This run uses the IHP SG13G2 PDK with a modified .lib file. The gates' delay, capacitance and power values were changed, so the results differ from those of the original IHP SG13G2. The other PDK files (.lef, .gds, wire RC) are unchanged.

$ cat config.mk
export PLATFORM = ihp-sg13g2
export DESIGN_NAME = alu_bist_engine
export DESIGN_NICKNAME = d
export VERILOG_FILES = /design/src/rtl/alu_bist_engine.sv
export SDC_FILE = /design/constraint.sdc
export NUM_CORES = 1
export LEC_CHECK = 0
export BUFFER_PORTS_ARGS = -buffer_cell sg13g2_buf_2
export CELL_PAD_IN_SITES_DETAIL_PLACEMENT = 0
export CELL_PAD_IN_SITES_GLOBAL_PLACEMENT = 1
export CORE_ASPECT_RATIO = 1.2
export CORE_MARGIN = 20
export CORE_UTILIZATION = 30
export CTS_CLUSTER_DIAMETER = 50
export DETAILED_ROUTE_END_ITERATION = 8
export LIB_FILES = /design/modified/sg13g2_stdcell_typ_1p20V_25C.lib
export PLACE_DENSITY = 0.57
export SKIP_CTS_REPAIR_TIMING = 1
export SYNTH_ARGS = -nofsm -noshare
export SYNTH_HDL_FRONTEND = slang
export SYNTH_SLANG_ARGS = --single-unit
$ cat constraint.sdc
create_clock -name clk -period 8.4 [get_ports clk]
set_clock_uncertainty 0.15 [all_clocks]
set_input_delay 1.26 -clock clk [delete_from_list [all_inputs] [get_ports clk]]
set_output_delay 1.26 -clock clk [all_outputs]
set_load 0.03 [all_outputs]
$ cat src/rtl/alu_bist_engine.sv
// rtl/alu_bist_engine.sv - ALU BIST responder: LFSR operand generator, MISR compactor, signature check
module alu_bist_engine #(
  parameter int          DATA_W       = 8,
  parameter int          OP_W         = 3,
  parameter int          NUM_PATTERNS = 256,
  parameter int          ALU_LAT      = 1,
  parameter logic [31:0] LFSR_SEED    = 32'hACE1_2468,
  parameter logic [15:0] GOLDEN_SIG   = 16'h0000
) (
  input  logic              clk,
  input  logic              reset,
  input  logic              run_req,
  output logic              run_ack,
  output logic              alu_bist_en,
  output logic [DATA_W-1:0] alu_a,
  output logic [DATA_W-1:0] alu_b,
  output logic [OP_W-1:0]   alu_op,
  input  logic [DATA_W-1:0] alu_result,
  output logic [15:0]       signature,
  output logic              done,
  output logic              pass,
  output logic              fail
);

  typedef enum logic [2:0] {IDLE, GEN, DRAIN, CMP, REPORT} state_t;

  localparam logic [31:0] SEED     = (LFSR_SEED == 32'h0) ? 32'h1 : LFSR_SEED;
  localparam logic [15:0] LAST_PAT = 16'(NUM_PATTERNS - 1);
  localparam logic [2:0]  LAST_LAT = 3'(ALU_LAT - 1);

  state_t              state, state_nx;
  logic                run_req_q;
  logic                start;
  logic [31:0]         lfsr;
  logic [15:0]         misr;
  logic [15:0]         misr_nx;
  logic [15:0]         res16;
  logic [15:0]         pat_cnt;
  logic [2:0]          lat_cnt;
  logic [ALU_LAT-1:0]  vld_sr;
  logic                sig_ok;
  logic [DATA_W-1:0]   a_q, b_q;
  logic [OP_W-1:0]     op_q;

  assign start = run_req & ~run_req_q;

  // Only the low 16 result bits reach the MISR on wide datapaths
  if (DATA_W >= 16) begin : g_res_wide
    assign res16 = alu_result[15:0];
  end else begin : g_res_narrow
    assign res16 = {{(16-DATA_W){1'b0}}, alu_result};
  end

  assign misr_nx = {misr[14:0], 1'b0} ^ (misr[15] ? 16'h1021 : 16'h0000) ^ res16;

  always_ff @(posedge clk or posedge reset) begin
    if (reset) state <= IDLE;
    else       state <= state_nx;
  end

  always_comb begin
    state_nx = state;
    case (state)
      IDLE:    if (start) state_nx = GEN;
      GEN:     if (!run_req) state_nx = IDLE;
               else if (pat_cnt == LAST_PAT) state_nx = DRAIN;
      DRAIN:   if (!run_req) state_nx = IDLE;
               else if (lat_cnt == LAST_LAT) state_nx = CMP;
      CMP:     if (!run_req) state_nx = IDLE;
               else state_nx = REPORT;
      REPORT:  if (!run_req) state_nx = IDLE;
      default: state_nx = IDLE;
    endcase
  end

  assign alu_bist_en = (state == GEN);
  assign run_ack     = (state != IDLE);
  assign done        = (state == REPORT);
  assign pass        = done & sig_ok;
  assign fail        = done & ~sig_ok;
  assign signature   = misr;

  // Operands come straight from the LFSR while generating and freeze afterwards
  assign alu_a  = alu_bist_en ? lfsr[DATA_W-1:0]                 : a_q;
  assign alu_b  = alu_bist_en ? lfsr[2*DATA_W-1:DATA_W]          : b_q;
  assign alu_op = alu_bist_en ? lfsr[2*DATA_W+OP_W-1:2*DATA_W]   : op_q;

  always_ff @(posedge clk or posedge reset) begin
    if (reset) begin
      run_req_q <= 1'b0;
      lfsr      <= SEED;
      misr      <= 16'h0000;
      pat_cnt   <= 16'h0000;
      lat_cnt   <= 3'd0;
      vld_sr    <= '0;
      sig_ok    <= 1'b0;
      a_q       <= '0;
      b_q       <= '0;
      op_q      <= '0;
    end else begin
      run_req_q <= run_req;
      vld_sr[0] <= (state == GEN);
      for (int i = 1; i < ALU_LAT; i++) vld_sr[i] <= vld_sr[i-1];
      if (state == GEN) begin
        lfsr    <= {lfsr[30:0], lfsr[31] ^ lfsr[21] ^ lfsr[1] ^ lfsr[0]};
        pat_cnt <= pat_cnt + 16'd1;
        a_q     <= alu_a;
        b_q     <= alu_b;
        op_q    <= alu_op;
      end
      if (state == DRAIN) lat_cnt <= lat_cnt + 3'd1;
      else                lat_cnt <= 3'd0;
      if (state != IDLE && vld_sr[ALU_LAT-1]) misr <= misr_nx;
      if (state == CMP) sig_ok <= (misr == GOLDEN_SIG);
      // Stale valid bits from an aborted run must not leak into the new one
      if (state == IDLE && start) begin
        lfsr    <= SEED;
        misr    <= 16'h0000;
        pat_cnt <= 16'h0000;
        vld_sr  <= '0;
      end
    end
  end

endmodule

$ cat ihp-sg13g2_excerpts/config.mk
# Excerpt of ihp-sg13g2/config.mk
# A value set with ?= is a default, which the design's own settings replace.
export DONT_USE_CELLS += \
sg13g2_lgcp_1 \
sg13g2_sighold \
sg13g2_slgcp_1 \
sg13g2_dfrbp_2
export CORE_MARGIN ?= 17.5
export PLACE_DENSITY ?= 0.65
export MIN_ROUTING_LAYER    ?= Metal2
export MAX_ROUTING_LAYER    ?= Metal5
$ cat ihp-sg13g2_excerpts/tech.lef
# Excerpt of ihp-sg13g2/lef/sg13g2_tech.lef
LAYER Metal1
  TYPE ROUTING ;
  DIRECTION HORIZONTAL ;
  PITCH 0.42 ;
  WIDTH 0.16 ;
END Metal1
LAYER Metal2
  TYPE ROUTING ;
  DIRECTION VERTICAL ;
  PITCH 0.48 ;
  WIDTH 0.20 ;
END Metal2
LAYER Metal3
  TYPE ROUTING ;
  DIRECTION HORIZONTAL ;
  PITCH 0.42 ;
  WIDTH 0.20 ;
END Metal3
LAYER Metal4
  TYPE ROUTING ;
  DIRECTION VERTICAL ;
  PITCH 0.48 ;
  WIDTH 0.20 ;
END Metal4
LAYER Metal5
  TYPE ROUTING ;
  DIRECTION HORIZONTAL ;
  PITCH 0.42 ;
  WIDTH 0.20 ;
END Metal5
# Excerpt of ihp-sg13g2/lef/sg13g2_stdcell.lef
SITE CoreSite
  CLASS CORE ;
  SIZE 0.48 BY 3.78 ;
END CoreSite
$ cat ihp-sg13g2_excerpts/setRC.tcl
# Excerpt of ihp-sg13g2/setRC.tcl
# Resistance in kohm and capacitance in pF, per um of wire. Final timing uses extracted values instead.
set_layer_rc -layer Metal2 -resistance 2.53519E-03 -capacitance 1.69121E-04
set_layer_rc -layer Metal3 -resistance 1.54329E-03 -capacitance 1.82832E-04
set_layer_rc -layer Metal4 -resistance 6.31424E-04 -capacitance 1.66454E-04
set_layer_rc -layer Metal5 -resistance 6.84051E-04 -capacitance 8.57431E-05
set_wire_rc -signal -resistance 2.07259E-03 -capacitance 1.73072E-04
set_wire_rc -clock -resistance 2.48603E-03 -capacitance 1.44812E-04
$ cat ihp-sg13g2_excerpts/modified/cells.lib
/* modified .lib: these are not the original PDK's values */
/* Excerpt of the modified library that the flow read. Cells: for some kinds of gate, the type with
   the most total area after synthesis of run 1. Some cells of the worst setup path after synthesis
   of run 1 are included. Delay tables are given for some arcs of that path, cut to the rows and
   columns near its slews and loads. The other tables are samples, cut to their first index points.
   Other cells, attributes and tables are omitted. */
/* /design/modified/sg13g2_stdcell_typ_1p20V_25C.lib (modified) */
library (sg13g2_stdcell_typ_1p20V_25C) {
  delay_model : table_lookup;
  capacitive_load_unit (1,pf);
  leakage_power_unit : "1pW";
  time_unit : "1ns";
  voltage_unit : "1V";
  nom_voltage : 1.2;
  power_lut_template (POWER_7x7ds1) {
    variable_1 : input_transition_time;
    variable_2 : total_output_net_capacitance;
  }
  lu_table_template (TIMING_DELAY_7x7ds1) {
    variable_1 : input_net_transition;
    variable_2 : total_output_net_capacitance;
  }
  power_lut_template (passive_POWER_7x1ds1) {
    variable_1 : input_transition_time;
  }
  cell (sg13g2_a21oi_1) {
    area : 9.072;
    cell_leakage_power : 109.898;
    pin (Y) {
      direction : "output";
      function : "!((A1*A2)+B1)";
      max_capacitance : 0.3;
      timing () {
        related_pin : "A2";
        timing_sense : negative_unate;
        timing_type : combinational;
        cell_rise (TIMING_DELAY_7x7ds1) {
          index_1 ("0.0186, 0.0966");
          index_2 ("0.001, 0.0234, 0.039, 0.0648");
          values ( \
            "0.0681324, 0.231199, 0.34323, 0.5285", \
            "0.103074, 0.27235, 0.384555, 0.569763" \
          );
        }
      }
    }
    pin (A1) {
      direction : "input";
      capacitance : 0.00319476;
    }
    pin (A2) {
      direction : "input";
      capacitance : 0.00323246;
    }
    pin (B1) {
      direction : "input";
      capacitance : 0.00305099;
    }
  }
  cell (sg13g2_and4_1) {
    area : 14.5152;
    cell_leakage_power : 148.871;
    pin (X) {
      direction : "output";
      function : "(A*B*C*D)";
      max_capacitance : 0.3;
      timing () {
        related_pin : "A";
        timing_sense : positive_unate;
        timing_type : combinational;
        cell_rise (TIMING_DELAY_7x7ds1) {
          index_1 ("0.0186, 0.0966");
          index_2 ("0.001, 0.0234");
          values ( \
            "0.0887507, 0.153387", \
            "0.112211, 0.177382" \
          );
        }
      }
    }
    pin (A) {
      direction : "input";
      capacitance : 0.00234607;
    }
    pin (B) {
      direction : "input";
      capacitance : 0.00247083;
    }
    pin (C) {
      direction : "input";
      capacitance : 0.00246628;
    }
    pin (D) {
      direction : "input";
      capacitance : 0.00247416;
    }
  }
  cell (sg13g2_buf_1) {
    area : 7.2576;
    cell_leakage_power : 135.69;
    pin (X) {
      direction : "output";
      function : "A";
      max_capacitance : 0.3;
    }
    pin (A) {
      direction : "input";
      capacitance : 0.00305558;
    }
  }
  cell (sg13g2_buf_2) {
    area : 9.072;
    pin (X) {
      direction : "output";
      function : "A";
      max_capacitance : 0.6;
      timing () {
        related_pin : "A";
        timing_sense : positive_unate;
        timing_type : combinational;
        cell_fall (TIMING_DELAY_7x7ds1) {
          index_1 ("0.0186, 0.0966");
          index_2 ("0.001, 0.0468, 0.078");
          values ( \
            "0.0543325, 0.109086, 0.140358", \
            "0.0866225, 0.142533, 0.173881" \
          );
        }
      }
    }
    pin (A) {
      direction : "input";
      capacitance : 0.003536;
    }
  }
  cell (sg13g2_dfrbpq_1) {
    area : 48.9888;
    cell_leakage_power : 439.044;
    pin (Q) {
      direction : "output";
      function : "IQ";
      max_capacitance : 0.3;
      timing () {
        related_pin : "CLK";
        timing_sense : non_unate;
        timing_type : rising_edge;
        cell_rise (TIMING_DELAY_7x7ds1) {
          index_1 ("0.0186, 0.0966");
          index_2 ("0.0234, 0.039, 0.0648");
          values ( \
            "0.307963, 0.368172, 0.468071", \
            "0.360986, 0.421356, 0.520758" \
          );
        }
      }
    }
    pin (CLK) {
      direction : "input";
      capacitance : 0.0026312;
      internal_power () {
        rise_power (passive_POWER_7x1ds1) {
          index_1 ("0.0186, 0.0966, 0.174");
          values ( \
            "0.00695948, 0.00671611, 0.00673275" \
          );
        }
      }
    }
    pin (D) {
      direction : "input";
      capacitance : 0.00134864;
    }
    pin (RESET_B) {
      direction : "input";
      capacitance : 0.00483233;
    }
    ff (IQ,IQN) {
      clear : "RESET_B'";
      clocked_on : "CLK";
      next_state : "D";
    }
  }
  cell (sg13g2_inv_1) {
    area : 5.4432;
    cell_leakage_power : 82.5342;
    pin (Y) {
      direction : "output";
      function : "!(A)";
      max_capacitance : 0.3;
      timing () {
        related_pin : "A";
        timing_sense : negative_unate;
        timing_type : combinational;
        cell_fall (TIMING_DELAY_7x7ds1) {
          index_1 ("0.174, 0.3294");
          index_2 ("0.0234, 0.039, 0.0648");
          values ( \
            "0.186831, 0.241292, 0.319625", \
            "0.249493, 0.319748, 0.414818" \
          );
        }
      }
    }
    pin (A) {
      direction : "input";
      capacitance : 0.00272408;
    }
  }
  cell (sg13g2_inv_4) {
    area : 10.8864;
    pin (Y) {
      direction : "output";
      function : "!(A)";
      max_capacitance : 1.2;
      timing () {
        related_pin : "A";
        timing_sense : negative_unate;
        timing_type : combinational;
        cell_fall (TIMING_DELAY_7x7ds1) {
          index_1 ("0.0966, 0.174, 0.3294");
          index_2 ("0.001, 0.0936");
          values ( \
            "0.0393358, 0.144743", \
            "0.0491187, 0.186501", \
            "0.0613214, 0.24902" \
          );
        }
      }
    }
    pin (A) {
      direction : "input";
      capacitance : 0.01066;
    }
  }
  cell (sg13g2_mux2_1) {
    area : 18.144;
    cell_leakage_power : 219.242;
    pin (X) {
      direction : "output";
      function : "(!S*A0)+(S*A1)";
      max_capacitance : 0.3;
      timing () {
        related_pin : "A0";
        timing_sense : positive_unate;
        timing_type : combinational;
        cell_rise (TIMING_DELAY_7x7ds1) {
          index_1 ("0.0186, 0.0966");
          index_2 ("0.001, 0.0234, 0.039");
          values ( \
            "0.10809, 0.204709, 0.265441", \
            "0.156678, 0.253753, 0.314617" \
          );
        }
      }
    }
    pin (A0) {
      direction : "input";
      capacitance : 0.00280836;
    }
    pin (A1) {
      direction : "input";
      capacitance : 0.00291346;
    }
    pin (S) {
      direction : "input";
      capacitance : 0.00510081;
    }
  }
  cell (sg13g2_nand2_1) {
    area : 7.2576;
    cell_leakage_power : 95.0574;
    pin (Y) {
      direction : "output";
      function : "!(A*B)";
      max_capacitance : 0.3;
    }
    pin (A) {
      direction : "input";
      capacitance : 0.00389601;
    }
    pin (B) {
      direction : "input";
      capacitance : 0.00402046;
    }
  }
  cell (sg13g2_nand2_2) {
    area : 10.8864;
    pin (Y) {
      direction : "output";
      function : "!(A*B)";
      max_capacitance : 0.6;
      timing () {
        related_pin : "A";
        timing_sense : negative_unate;
        timing_type : combinational;
        cell_rise (TIMING_DELAY_7x7ds1) {
          index_1 ("0.174, 0.3294, 0.6408");
          index_2 ("0.001, 0.0468");
          values ( \
            "0.0670933, 0.228148", \
            "0.0821183, 0.301489", \
            "0.0980598, 0.40732" \
          );
        }
      }
    }
    pin (A) {
      direction : "input";
      capacitance : 0.00754869;
    }
    pin (B) {
      direction : "input";
      capacitance : 0.00771273;
    }
  }
  cell (sg13g2_nor2_1) {
    area : 7.2576;
    cell_leakage_power : 101.996;
    pin (Y) {
      direction : "output";
      function : "!(A+B)";
      max_capacitance : 0.3;
      timing () {
        related_pin : "A";
        timing_sense : negative_unate;
        timing_type : combinational;
        cell_rise (TIMING_DELAY_7x7ds1) {
          index_1 ("0.0186, 0.0966");
          index_2 ("0.001, 0.0234");
          values ( \
            "0.0503375, 0.2075", \
            "0.0787327, 0.244848" \
          );
        }
      }
      internal_power () {
        related_pin : "B";
        rise_power (POWER_7x7ds1) {
          index_1 ("0.0186, 0.0966");
          index_2 ("0.001, 0.0234");
          values ( \
            "0.00167468, 0.00198792", \
            "0.00161214, 0.00179802" \
          );
        }
      }
    }
    pin (A) {
      direction : "input";
      capacitance : 0.00297987;
    }
    pin (B) {
      direction : "input";
      capacitance : 0.00286068;
    }
  }
  cell (sg13g2_o21ai_1) {
    area : 9.072;
    cell_leakage_power : 155.767;
    pin (Y) {
      direction : "output";
      function : "!((A1+A2)*B1)";
      max_capacitance : 0.3;
      timing () {
        related_pin : "A1";
        timing_sense : negative_unate;
        timing_type : combinational;
        cell_rise (TIMING_DELAY_7x7ds1) {
          index_1 ("0.0186, 0.0966, 0.174");
          index_2 ("0.001, 0.0234");
          values ( \
            "0.0614942, 0.205737", \
            "0.0877204, 0.235549", \
            "0.104773, 0.261064" \
          );
        }
      }
      internal_power () {
        related_pin : "B1";
        rise_power (POWER_7x7ds1) {
          index_1 ("0.0186, 0.0966");
          index_2 ("0.001, 0.0234");
          values ( \
            "0.0009839, 0.00128227", \
            "0.000894797, 0.00114514" \
          );
        }
      }
    }
    pin (A1) {
      direction : "input";
      capacitance : 0.00431558;
    }
    pin (A2) {
      direction : "input";
      capacitance : 0.00427597;
    }
    pin (B1) {
      direction : "input";
      capacitance : 0.00410833;
    }
  }
  cell (sg13g2_or3_1) {
    area : 12.7008;
    cell_leakage_power : 134.115;
    pin (X) {
      direction : "output";
      function : "(A+B+C)";
      max_capacitance : 0.3;
      timing () {
        related_pin : "A";
        timing_sense : positive_unate;
        timing_type : combinational;
        cell_rise (TIMING_DELAY_7x7ds1) {
          index_1 ("0.0186, 0.0966");
          index_2 ("0.001, 0.0234, 0.039");
          values ( \
            "0.0684298, 0.140129, 0.186461", \
            "0.111769, 0.183886, 0.230176" \
          );
        }
      }
    }
    pin (A) {
      direction : "input";
      capacitance : 0.00339844;
    }
    pin (B) {
      direction : "input";
      capacitance : 0.0033112;
    }
    pin (C) {
      direction : "input";
      capacitance : 0.00314803;
    }
  }
  cell (sg13g2_xnor2_1) {
    area : 14.5152;
    cell_leakage_power : 181.133;
    pin (Y) {
      direction : "output";
      function : "!(A^B)";
      max_capacitance : 0.3;
      timing () {
        related_pin : "A";
        timing_sense : non_unate;
        timing_type : combinational;
        cell_rise (TIMING_DELAY_7x7ds1) {
          index_1 ("0.0186, 0.0966, 0.174");
          index_2 ("0.001, 0.0234, 0.039");
          values ( \
            "0.0456927, 0.156589, 0.232131", \
            "0.0688278, 0.18361, 0.259458", \
            "0.0831996, 0.206948, 0.283452" \
          );
        }
      }
    }
    pin (A) {
      direction : "input";
      capacitance : 0.0075332;
    }
    pin (B) {
      direction : "input";
      capacitance : 0.00681834;
    }
  }
}
Results with the modified .lib:
# [After elaboration in Yosys (flattened, before gate mapping)]
# Index checks and enable logic that the tools add are counted.
[totals] register_bits=92 input_bits=11 output_inout_bits=40 wordCells=61
[classes] add_sub_neg=2 eq_ne=9 muxes=20 bitwise=10 n_reduce_logical=9
[ops] cell="16-bit two-way mux" n=4
[ops] cell="32-bit two-way mux" n=2
[ops] cell="3-bit two-way mux" n=9
[ops] cell="16-bit by 1-bit adder with 16-bit output (second input constant)" n=1
[ops] cell="16-bit by 8-bit equality test with 1-bit output (second input constant)" n=1
[ops] cell="16-bit zero test" n=1
[ops] cell="8-bit two-way mux" n=2
[ops] cell="16-bit by 13-bit XOR with 16-bit output" n=1
[ops] cell="16-bit by 8-bit XOR with 16-bit output" n=1
[ops] cell="3-bit case mux with 5 select lines" n=1
[ops] cell="13-bit two-way mux" n=1
[ops] cell="3-bit by 2-bit equality test with 1-bit output (second input constant)" n=2
[ops] cell="3-bit zero test" n=2
[ops] cell="2-bit != test (second input constant)" n=2
[ops] cell="4-bit AND reduction" n=1
[ops] cell="2-bit nonzero test" n=2
[ops] cell="3-bit by 1-bit adder with 3-bit output (second input constant)" n=1
[ops] cell="1-bit bitwise AND" n=3
[ops] cell="3-bit by 1-bit equality test with 1-bit output (second input constant)" n=1
[ops] cell="3-bit equality test (second input constant)" n=1
[ops] cell="3-bit by 2-bit != test with 1-bit output (second input constant)" n=1
[ops] cell="3-bit != test (second input constant)" n=1
[ops] cell="3-bit nonzero test" n=1
[ops] cell="1-bit XOR" n=3
[ops] cell="other kinds (3)" n=5

# [Logic depth before layout (Yosys ltp)]
# Gate-level depths: netlist of run 1.
[logic_depth] word_depth=5 ltp_mapped=7 depth_no_buf=5

# [Least setup slack after synthesis of run 1]
# No wires, ideal clock.
[synth_timing] path_type="reg2out" start="register state[1]" end="output port alu_a[3]" arrival_ns=1.388 required_time_ns=6.990 path_slack_ns=5.602 path_stages_with_launch=7 n_path_buf=2 cell_sequence="dfrbpq_1 > inv_1 > nand2_2 > inv_4 > buf_2 > buf_2 > a21oi_1"
[synth_via] elab_chain_len=2
[synth_lines] item="start, declared" line_no="31" rtl="state_t state, state_nx;"
[synth_lines] item="start signal, assigned" line_no="58" rtl="else state <= state_nx;"
[synth_lines] item="3-bit by 1-bit equality test with 1-bit output" line_no="76" rtl="assign alu_bist_en = (state == GEN);"
[synth_lines] item="8-bit two-way mux" line_no="84" rtl="assign alu_a = alu_bist_en ? lfsr[DATA_W-1:0] : a_q;"
[synth_lines] item="end, declared" line_no="15" rtl="output logic [DATA_W-1:0] alu_a,"
# No other way between the ends.

# [Worst setup path after layout of run 1]
[layout_timing] start="register state[0]" end="output port alu_op[2]"
[layout_via] elab_chain_len=2
[layout_lines] item="3-bit by 1-bit equality test with 1-bit output" line_no="76"
[layout_lines] item="3-bit two-way mux" line_no="86" rtl="assign alu_op = alu_bist_en ? lfsr[2*DATA_W+OP_W-1:2*DATA_W] : op_q;"
[layout_lines] item="end, declared" line_no="17" rtl="output logic [OP_W-1:0] alu_op,"
# No other way between the ends.

# [Use of the excerpt's cells after synthesis of run 1]
[synth_cells_by_type] cell="dfrbpq_1" n=92 total_area_um2=4507.0
[synth_cells_by_type] cell="o21ai_1" n=43 total_area_um2=390.1
[synth_cells_by_type] cell="nor2_1" n=44 total_area_um2=319.3
[synth_cells_by_type] cell="a21oi_1" n=33 total_area_um2=299.4
[synth_cells_by_type] cell="xnor2_1" n=18 total_area_um2=261.3
[synth_cells_by_type] cell="mux2_1" n=14 total_area_um2=254.0
[synth_cells_by_type] cell="nand2_1" n=29 total_area_um2=210.5
[synth_cells_by_type] cell="inv_1" n=33 total_area_um2=179.6
[synth_cells_by_type] cell="buf_1" n=16 total_area_um2=116.1
[synth_cells_by_type] cell="nand2_2" n=8 total_area_um2=87.1
[synth_cells_by_type] cell="and4_1" n=4 total_area_um2=58.1
[synth_cells_by_type] cell="buf_2" n=6 total_area_um2=54.4
[synth_cells_by_type] cell="or3_1" n=1 total_area_um2=12.7
[synth_cells_by_type] cell="inv_4" n=1 total_area_um2=10.9
[synth_cells_by_type] cell="types not in the excerpt (16)" n=81 total_area_um2=929.0
[synth_cells_by_type] cell="all cells" n=423 total_area_um2=7689.4

# [Cell delays on the worst setup path before layout of run 1]
# No wires, ideal clock.
[synth_launch] path_type="reg2out" launch_clock_arrival_ns=0.0000
[synth_path_arcs] cell="dfrbpq_1" arc="CLK->Q" edges="rise->rise" input_transition_ns=0.0000 load_pF=0.0381 cell_delay_ns=0.3518
[synth_path_arcs] cell="inv_1" arc="A->Y" edges="rise->fall" input_transition_ns=0.2249 load_pF=0.0314 cell_delay_ns=0.2378
[synth_path_arcs] cell="nand2_2" arc="A->Y" edges="fall->rise" input_transition_ns=0.1748 load_pF=0.0346 cell_delay_ns=0.1856
[synth_path_arcs] cell="inv_4" arc="A->Y" edges="rise->fall" input_transition_ns=0.1487 load_pF=0.0217 cell_delay_ns=0.0743
[synth_path_arcs] cell="buf_2" arc="A->X" edges="fall->fall" input_transition_ns=0.0535 load_pF=0.0421 cell_delay_ns=0.1184
[synth_path_arcs] cell="buf_2" arc="A->X" edges="fall->fall" input_transition_ns=0.0672 load_pF=0.0378 cell_delay_ns=0.1190
[synth_path_arcs] cell="a21oi_1" arc="A2->Y" edges="fall->rise" input_transition_ns=0.0620 load_pF=0.0300 cell_delay_ns=0.3015
[synth_path_end] arrival_ns=1.3884 required_time_ns=6.9900 path_slack_ns=5.6016

Results with the modified .lib:
==> impl_metrics.ini, run 1 <==
[clock_tree]
h-tree-depth = 4
worstSkewPairLatency_ns = 0.30
cts_tree = done
cts_buffers = 17
root_buffer = buf_8
clkSinkCount = 92
path_clk_slew_ns = 0.03
clock_path_buffers = 2

[place]
place_area_um2 = 8270
io_buffers = 50
dp_hpwl_um = 10700
dp_slack_ns = 4.83
place.gp.congestion = 0.462

[status]
status = complete, but fails checks
violations = fanout limit

[sta]
rsz0062_at_grt = false
period_share_pct = 46.1
worst_slew_pin_slew_ns = 0.568
slew_headroom_pct = 77.3
setup_tns_ns = 0
fin_crit_ns = 3.88
drv_fanout = 1
fmax_mhz = 258
fin_hold_ws_ns = 0.219
finalHoldViolations = 0
setup_viol = 0
timing.final.ws_setup_ns = 4.52
final_max_slew_viol_count = 0

[floorplan]
fp.dieW_um = 186
num_tap_cells = 0
rows = 45
die_area_um2 = 40100
die_h_um = 215
core_area_um2 = 24800
num_io_pins = 51
start_util_pct = 31.0

[route]
drt_iter0_drc = 122
drt_pass1_iterations = 4
wl_um = 14200
num_vias = 3194
ant_nets = 0
wl_per_cell_um = 27.6
drcViolationCount = 0
viasPerCell = 6.21

[power_and_ir_drop]
ir_worst_vdd_uv = 3070
p_leak_nw = 911
pwr_density_cell_nw_per_um2 = 144

[logic_synthesis]
ys_warn_count = 1
netlist_area_um2 = 7690
ys_types = 30
netlist_top_cells_area = dfrbpq_1 59%, o21ai_1 5.1%, nor2_1 4.2%, a21oi_1 3.9%, xnor2_1 3.4%
ys_seq_area_share_pct = 58.6
synth_top_area_share_pct = 58.6
synth_xor_area_share_pct = 4.15
synth-main-ff-cell = dfrbpq_1
synth_nets = 434
synth_compound_area_share_pct = 11.8
syn_inst = 423
yosys.area.top_type = dfrbpq_1
synthSimpleGateAreaFrac_pct = 17.3
synth_seq_cells = 92
synth_comb_area_leader = simple AND/OR/NAND/NOR gates
syn_avg_cell_area_um2 = 18.2
muxShareOfSynthArea_pct = 3.30

[worst_hold_path]
worst_hold_path_type = reg -> reg

[finish]
drive_above_1_share_pct = 15.6
layout_common_cells = 92 x dfrbpq_1, 50 x buf_2, 44 x nor2_1
layout.nets = 523
fill_cells = 1585
design_area_um2 = 9040
final_common_cell = dfrbpq_1
diodes = 0
area_growth_syn_to_layout_pct = 17.6

[global_routing]
grt_pass1_vias = 3408
grt_pass1_wl_um = 22400
grt-ovfl-total = 0
grt_start_max_net_pins = 17
antenna_found_initial = 0
grt_use_total_pct = 4.98

[worst_setup_path]
start_kind = flop
crit_arrival_ns = 2.47
cp.required_ns = 6.99
critPathMaxStageDelay_ns = 0.46
end_kind = output pin
cp_common_cell = buf_1
slowest_stage = nor2b_1
cp_max_fo = 8
path_cells = nor2b_1 -> nand2_2 -> inv_4 -> buf_1 -> buf_1 -> buf_1 -> nand2_2 -> o21ai_1 -> buf_2
path_class = reg -> out

[flow_run]
cap_violations = 0
==> critical path: cells and delay by family (launching register included) <==
family          cells  cell delay, ns
compound gates      1            0.06
flops               1            0.34
simple gates        3            0.95
buf+inv             5            0.82
==> final timing paths <==
check                                startpoint                        end  slack [ns]  cells past startpoint
setup / recovery           state[0]$_DFFE_PP0P_                  alu_op[2]        4.52                      9
hold / removal             lfsr[20]$_DFFE_PP0P_       lfsr[21]$_DFFE_PP1P_        0.22                      1
setup reg to reg           state[0]$_DFFE_PP0P_       lfsr[19]$_DFFE_PP0P_        5.96                      8
hold reg to reg            lfsr[20]$_DFFE_PP0P_       lfsr[21]$_DFFE_PP1P_        0.22                      1
max in group asynchronous                 reset       lfsr[17]$_DFFE_PP0P_        6.04                      6
min in group asynchronous                 reset  signature[10]$_DFFE_PP0P_        1.18                      2
==> cell usage after synthesis, types with 3 or more instances <==
| library cell | instances |
|---|---|
| nand4_1 | 8 |
| xor2_1 | 4 |
| nor2_1 | 44 |
| nand2_1 | 29 |
| nand3b_1 | 4 |
| o21ai_1 | 43 |
| mux2_1 | 14 |
| and4_1 | 4 |
| nand2_2 | 8 |
| xnor2_1 | 18 |
| dfrbpq_1 | 92 |
| nor3_1 | 11 |
| a221oi_1 | 13 |
| and3_1 | 3 |
| and2_1 | 3 |
| inv_1 | 33 |
| buf_2 | 6 |
| nand3_1 | 17 |
| a21oi_1 | 33 |
| buf_1 | 16 |
| nor2b_1 | 3 |
| nor4_1 | 5 |
==> per-layer routing <==
layer   wire length, um  track usage (%)  vias to the layer above
Metal1                -                -                     1712
Metal2             7520             11.9                     1467
Metal3             6560             8.35                       15
Metal4              117           0.0788                        0
Metal5                0                0                        -
==> area by class of cell <==
type                    count  area, um2  area share, %
clock buffers              17        749           8.29
clock inverters             4       21.8          0.241
inverters                  34        191           2.11
multi-input cells         274       2810           31.0
flip-flops and latches     92       4510           49.8
repair buffers             93        766           8.47
==> sequential cells by signal (all words and copies together), names as in the netlist <==
name and flops:
sig_ok 1, signature 16, state 3, vld_sr 1, pat_cnt 16, op_q 3
lat_cnt 3, b_q 8, a_q 8, lfsr 32, run_req_q 1
==> per-stage QoR <==
| stage | std cells | power (mW) | util [%] |
|---|---|---|---|
| after floorplan | 423 | 0.879 | - |
| after detailed placement | 493 | 1.02 | 33.3 |
| after global placement | 493 | 1.02 | 33.3 |
| final | 514 | 1.30 | 36.4 |
| after CTS | 514 | 1.32 | 36.4 |
| after global routing | 514 | 1.40 | 36.4 |
==> kinds of logic after synthesis <==
family	Yosys count
compound gates	91
xor+xnor	22
buf+inv	57
flops	92
mux	14
simple gates	147
==> where the power goes <==
group          switching, mW  internal, mW  total (mW)
clock                  0.147         0.144       0.292
combinational          0.314         0.111       0.425
sequential            0.0767         0.508       0.585
total                  0.538         0.763        1.30
Power figures use the tool's default switching activity.
==> run 2: changes to the inputs <==
==> constraint.sdc (replaced) <==
create_clock -name clk -period 3.8 [get_ports clk]
set_clock_uncertainty 0.15 [all_clocks]
set_input_delay 0.57 -clock clk [delete_from_list [all_inputs] [get_ports clk]]
set_output_delay 0.57 -clock clk [all_outputs]
set_load 0.03 [all_outputs]
Results with the modified .lib:
==> run 2 against run 1 <==
The run still ends with fanout limit unresolved. Combinational power grew 120%. Flip-flop and latch count is the same. Worst hold slack gained 0.0015 ns. Via count grew 0.81%. Clock power grew 120%. Die area is the same.
==> impl_metrics.ini, run 2 (synthesis gave the netlist of run 1 again) <==
[status]
status = complete, but fails checks
violations = fanout limit

[power_and_ir_drop]
intPower_mw = 1.69
pwr-share-clk_pct = 22.4
ir_worst_vdd_uv = 3340
swShare_pct = 41.3
p_comb_share_pct = 32.6
p_switching_mw = 1.19
p_leak_nw = 911
seqPwrFrac_pct = 44.9
pwr_density_cell_nw_per_um2 = 318
power_mw = 2.88

[worst_setup_path]
cp_top_family = simple AND/OR/NAND/NOR gates
cp.required_ns = 3.08
rr_worst_depth = 8
path_class = reg -> out
crit_arrival_ns = 2.40
slowest_stage = nor2b_1
cp.depth = 9
path_cells = nor2b_1 -> nand2_2 -> inv_4 -> buf_1 -> buf_1 -> buf_1 -> nand2_2 -> o21ai_1 -> buf_2
path_buf_inv = 5
end_kind = output pin
start_kind = flop
cp_common_cell = buf_1
cp_max_fo = 8
critPathMaxStageDelay_ns = 0.48

[sta]
finalHoldViolations = 0
fin_hold_ws_ns = 0.221
period_share_pct = 82.0
fmax_mhz = 321
rsz0062_at_grt = false
fin_crit_ns = 3.12
setup_viol = 0
slew_headroom_pct = 79.1
final_max_slew_viol_count = 0
timing.final.ws_setup_ns = 0.683
drv_fanout = 1
worst_slew_pin_slew_ns = 0.525
setup_tns_ns = 0

[place]
io_buffers = 50
dp_hpwl_um = 10500
dp_slack_ns = 1.03
place.gp.congestion = 0.462

[route]
num_vias = 3220
viasPerCell = 6.24
drt_pass1_iterations = 4
routed-wl-metal4_um = 252
wl_um = 13900
metal2Wirelength_um = 7240
ant_nets = 0
metal3WireLength_um = 6450
wl_per_cell_um = 27.0
drt_iter0_drc = 138
drcViolationCount = 0

[floorplan]
rows = 45
num_tap_cells = 0
num_io_pins = 51
fp.dieW_um = 186
core_area_um2 = 24800
die_h_um = 215
die_area_um2 = 40100
start_util_pct = 31.0

[global_routing]
grt-ovfl-total = 0
grt_pass1_wl_um = 22100
grt_start_max_net_pins = 17
grt_use_total_pct = 4.84
grt_pass1_vias = 3384
antenna_found_initial = 0

[finish]
layout_common_cells = 92 x dfrbpq_1, 50 x buf_2, 45 x buf_1
diodes = 0
largest_reg_flops = 32
drive_above_1_share_pct = 15.5
final_common_cell = dfrbpq_1
layout.nets = 525
area_growth_syn_to_layout_pct = 17.8
top_register = lfsr

[clock_tree]
path_clk_slew_ns = 0.03
h-tree-depth = 4
worstSkewPairLatency_ns = 0.30
clkSinkCount = 92
clock_path_buffers = 2
cts_tree = done
root_buffer = buf_8
cts_buffers = 17

[worst_hold_path]
worst_hold_path_type = reg -> reg
whs_path_depth = 1

[flow_run]
cap_violations = 0
## run 2: path summary, 6_finish.rpt
check,from,to,slack [ns]
setup / recovery,state[0]$_DFFE_PP0P_,alu_a[1],0.68
hold / removal,lfsr[29]$_DFFE_PP1P_,lfsr[30]$_DFFE_PP0P_,0.22
setup reg to reg,state[0]$_DFFE_PP0P_,lfsr[19]$_DFFE_PP0P_,1.44
hold reg to reg,lfsr[29]$_DFFE_PP1P_,lfsr[30]$_DFFE_PP0P_,0.22
max in group asynchronous,reset,op_q[1]$_DFFE_PP0P_,2.12
min in group asynchronous,reset,signature[14]$_DFFE_PP0P_,0.57
## run 2: worst reg2reg max path, delay by kind of cell (launching register included)
family	cells	stage delay (ns)
buffers and inverters	4	0.68
AO/OA/AOI/OAI	1	0.11
flip-flops	1	0.35
AND/OR/NAND/NOR	3	0.90
## run 2: stage by stage
| stage | utilization (%) | instance area, um2 | instances |
|---|---|---|---|
| after floorplan | - | 7690 | 423 |
| after global placement | 33.4 | 8280 | 495 |
| after detailed placement | 33.4 | 8280 | 495 |
| after CTS | 36.5 | 9060 | 516 |
| after global routing | 36.5 | 9060 | 516 |
| final | 36.5 | 9060 | 516 |
## run 2: per-layer routing
metal / GRT usage, % / part of all wire (%) / vias up
Metal5: 0 / 0 / -
Metal3: 7.88 / 46 / 22
Metal1: - / - / 1715
Metal2: 11.9 / 52 / 1483
Metal4: 0.0450 / 1.8 / 0
## run 2: power groups by stage
stage / sequential [mW] / clock [mW] / combinational, mW
floorplan: 1.31 / 0 / 0.631
global placement: 1.30 / 0 / 0.948
detailed placement: 1.30 / 0 / 0.954
CTS: 1.30 / 0.663 / 0.960
global route: 1.32 / 0.700 / 1.06
finish: 1.29 / 0.645 / 0.939
## run 2: area by class of cell
class	instances	area [um2]
clock buffer	17	749
sequential	92	4510
multi-input combinational	274	2810
fill	1580	15800
timing repair buffer	95	780
clock inverter	4	21.8
inverter	34	191
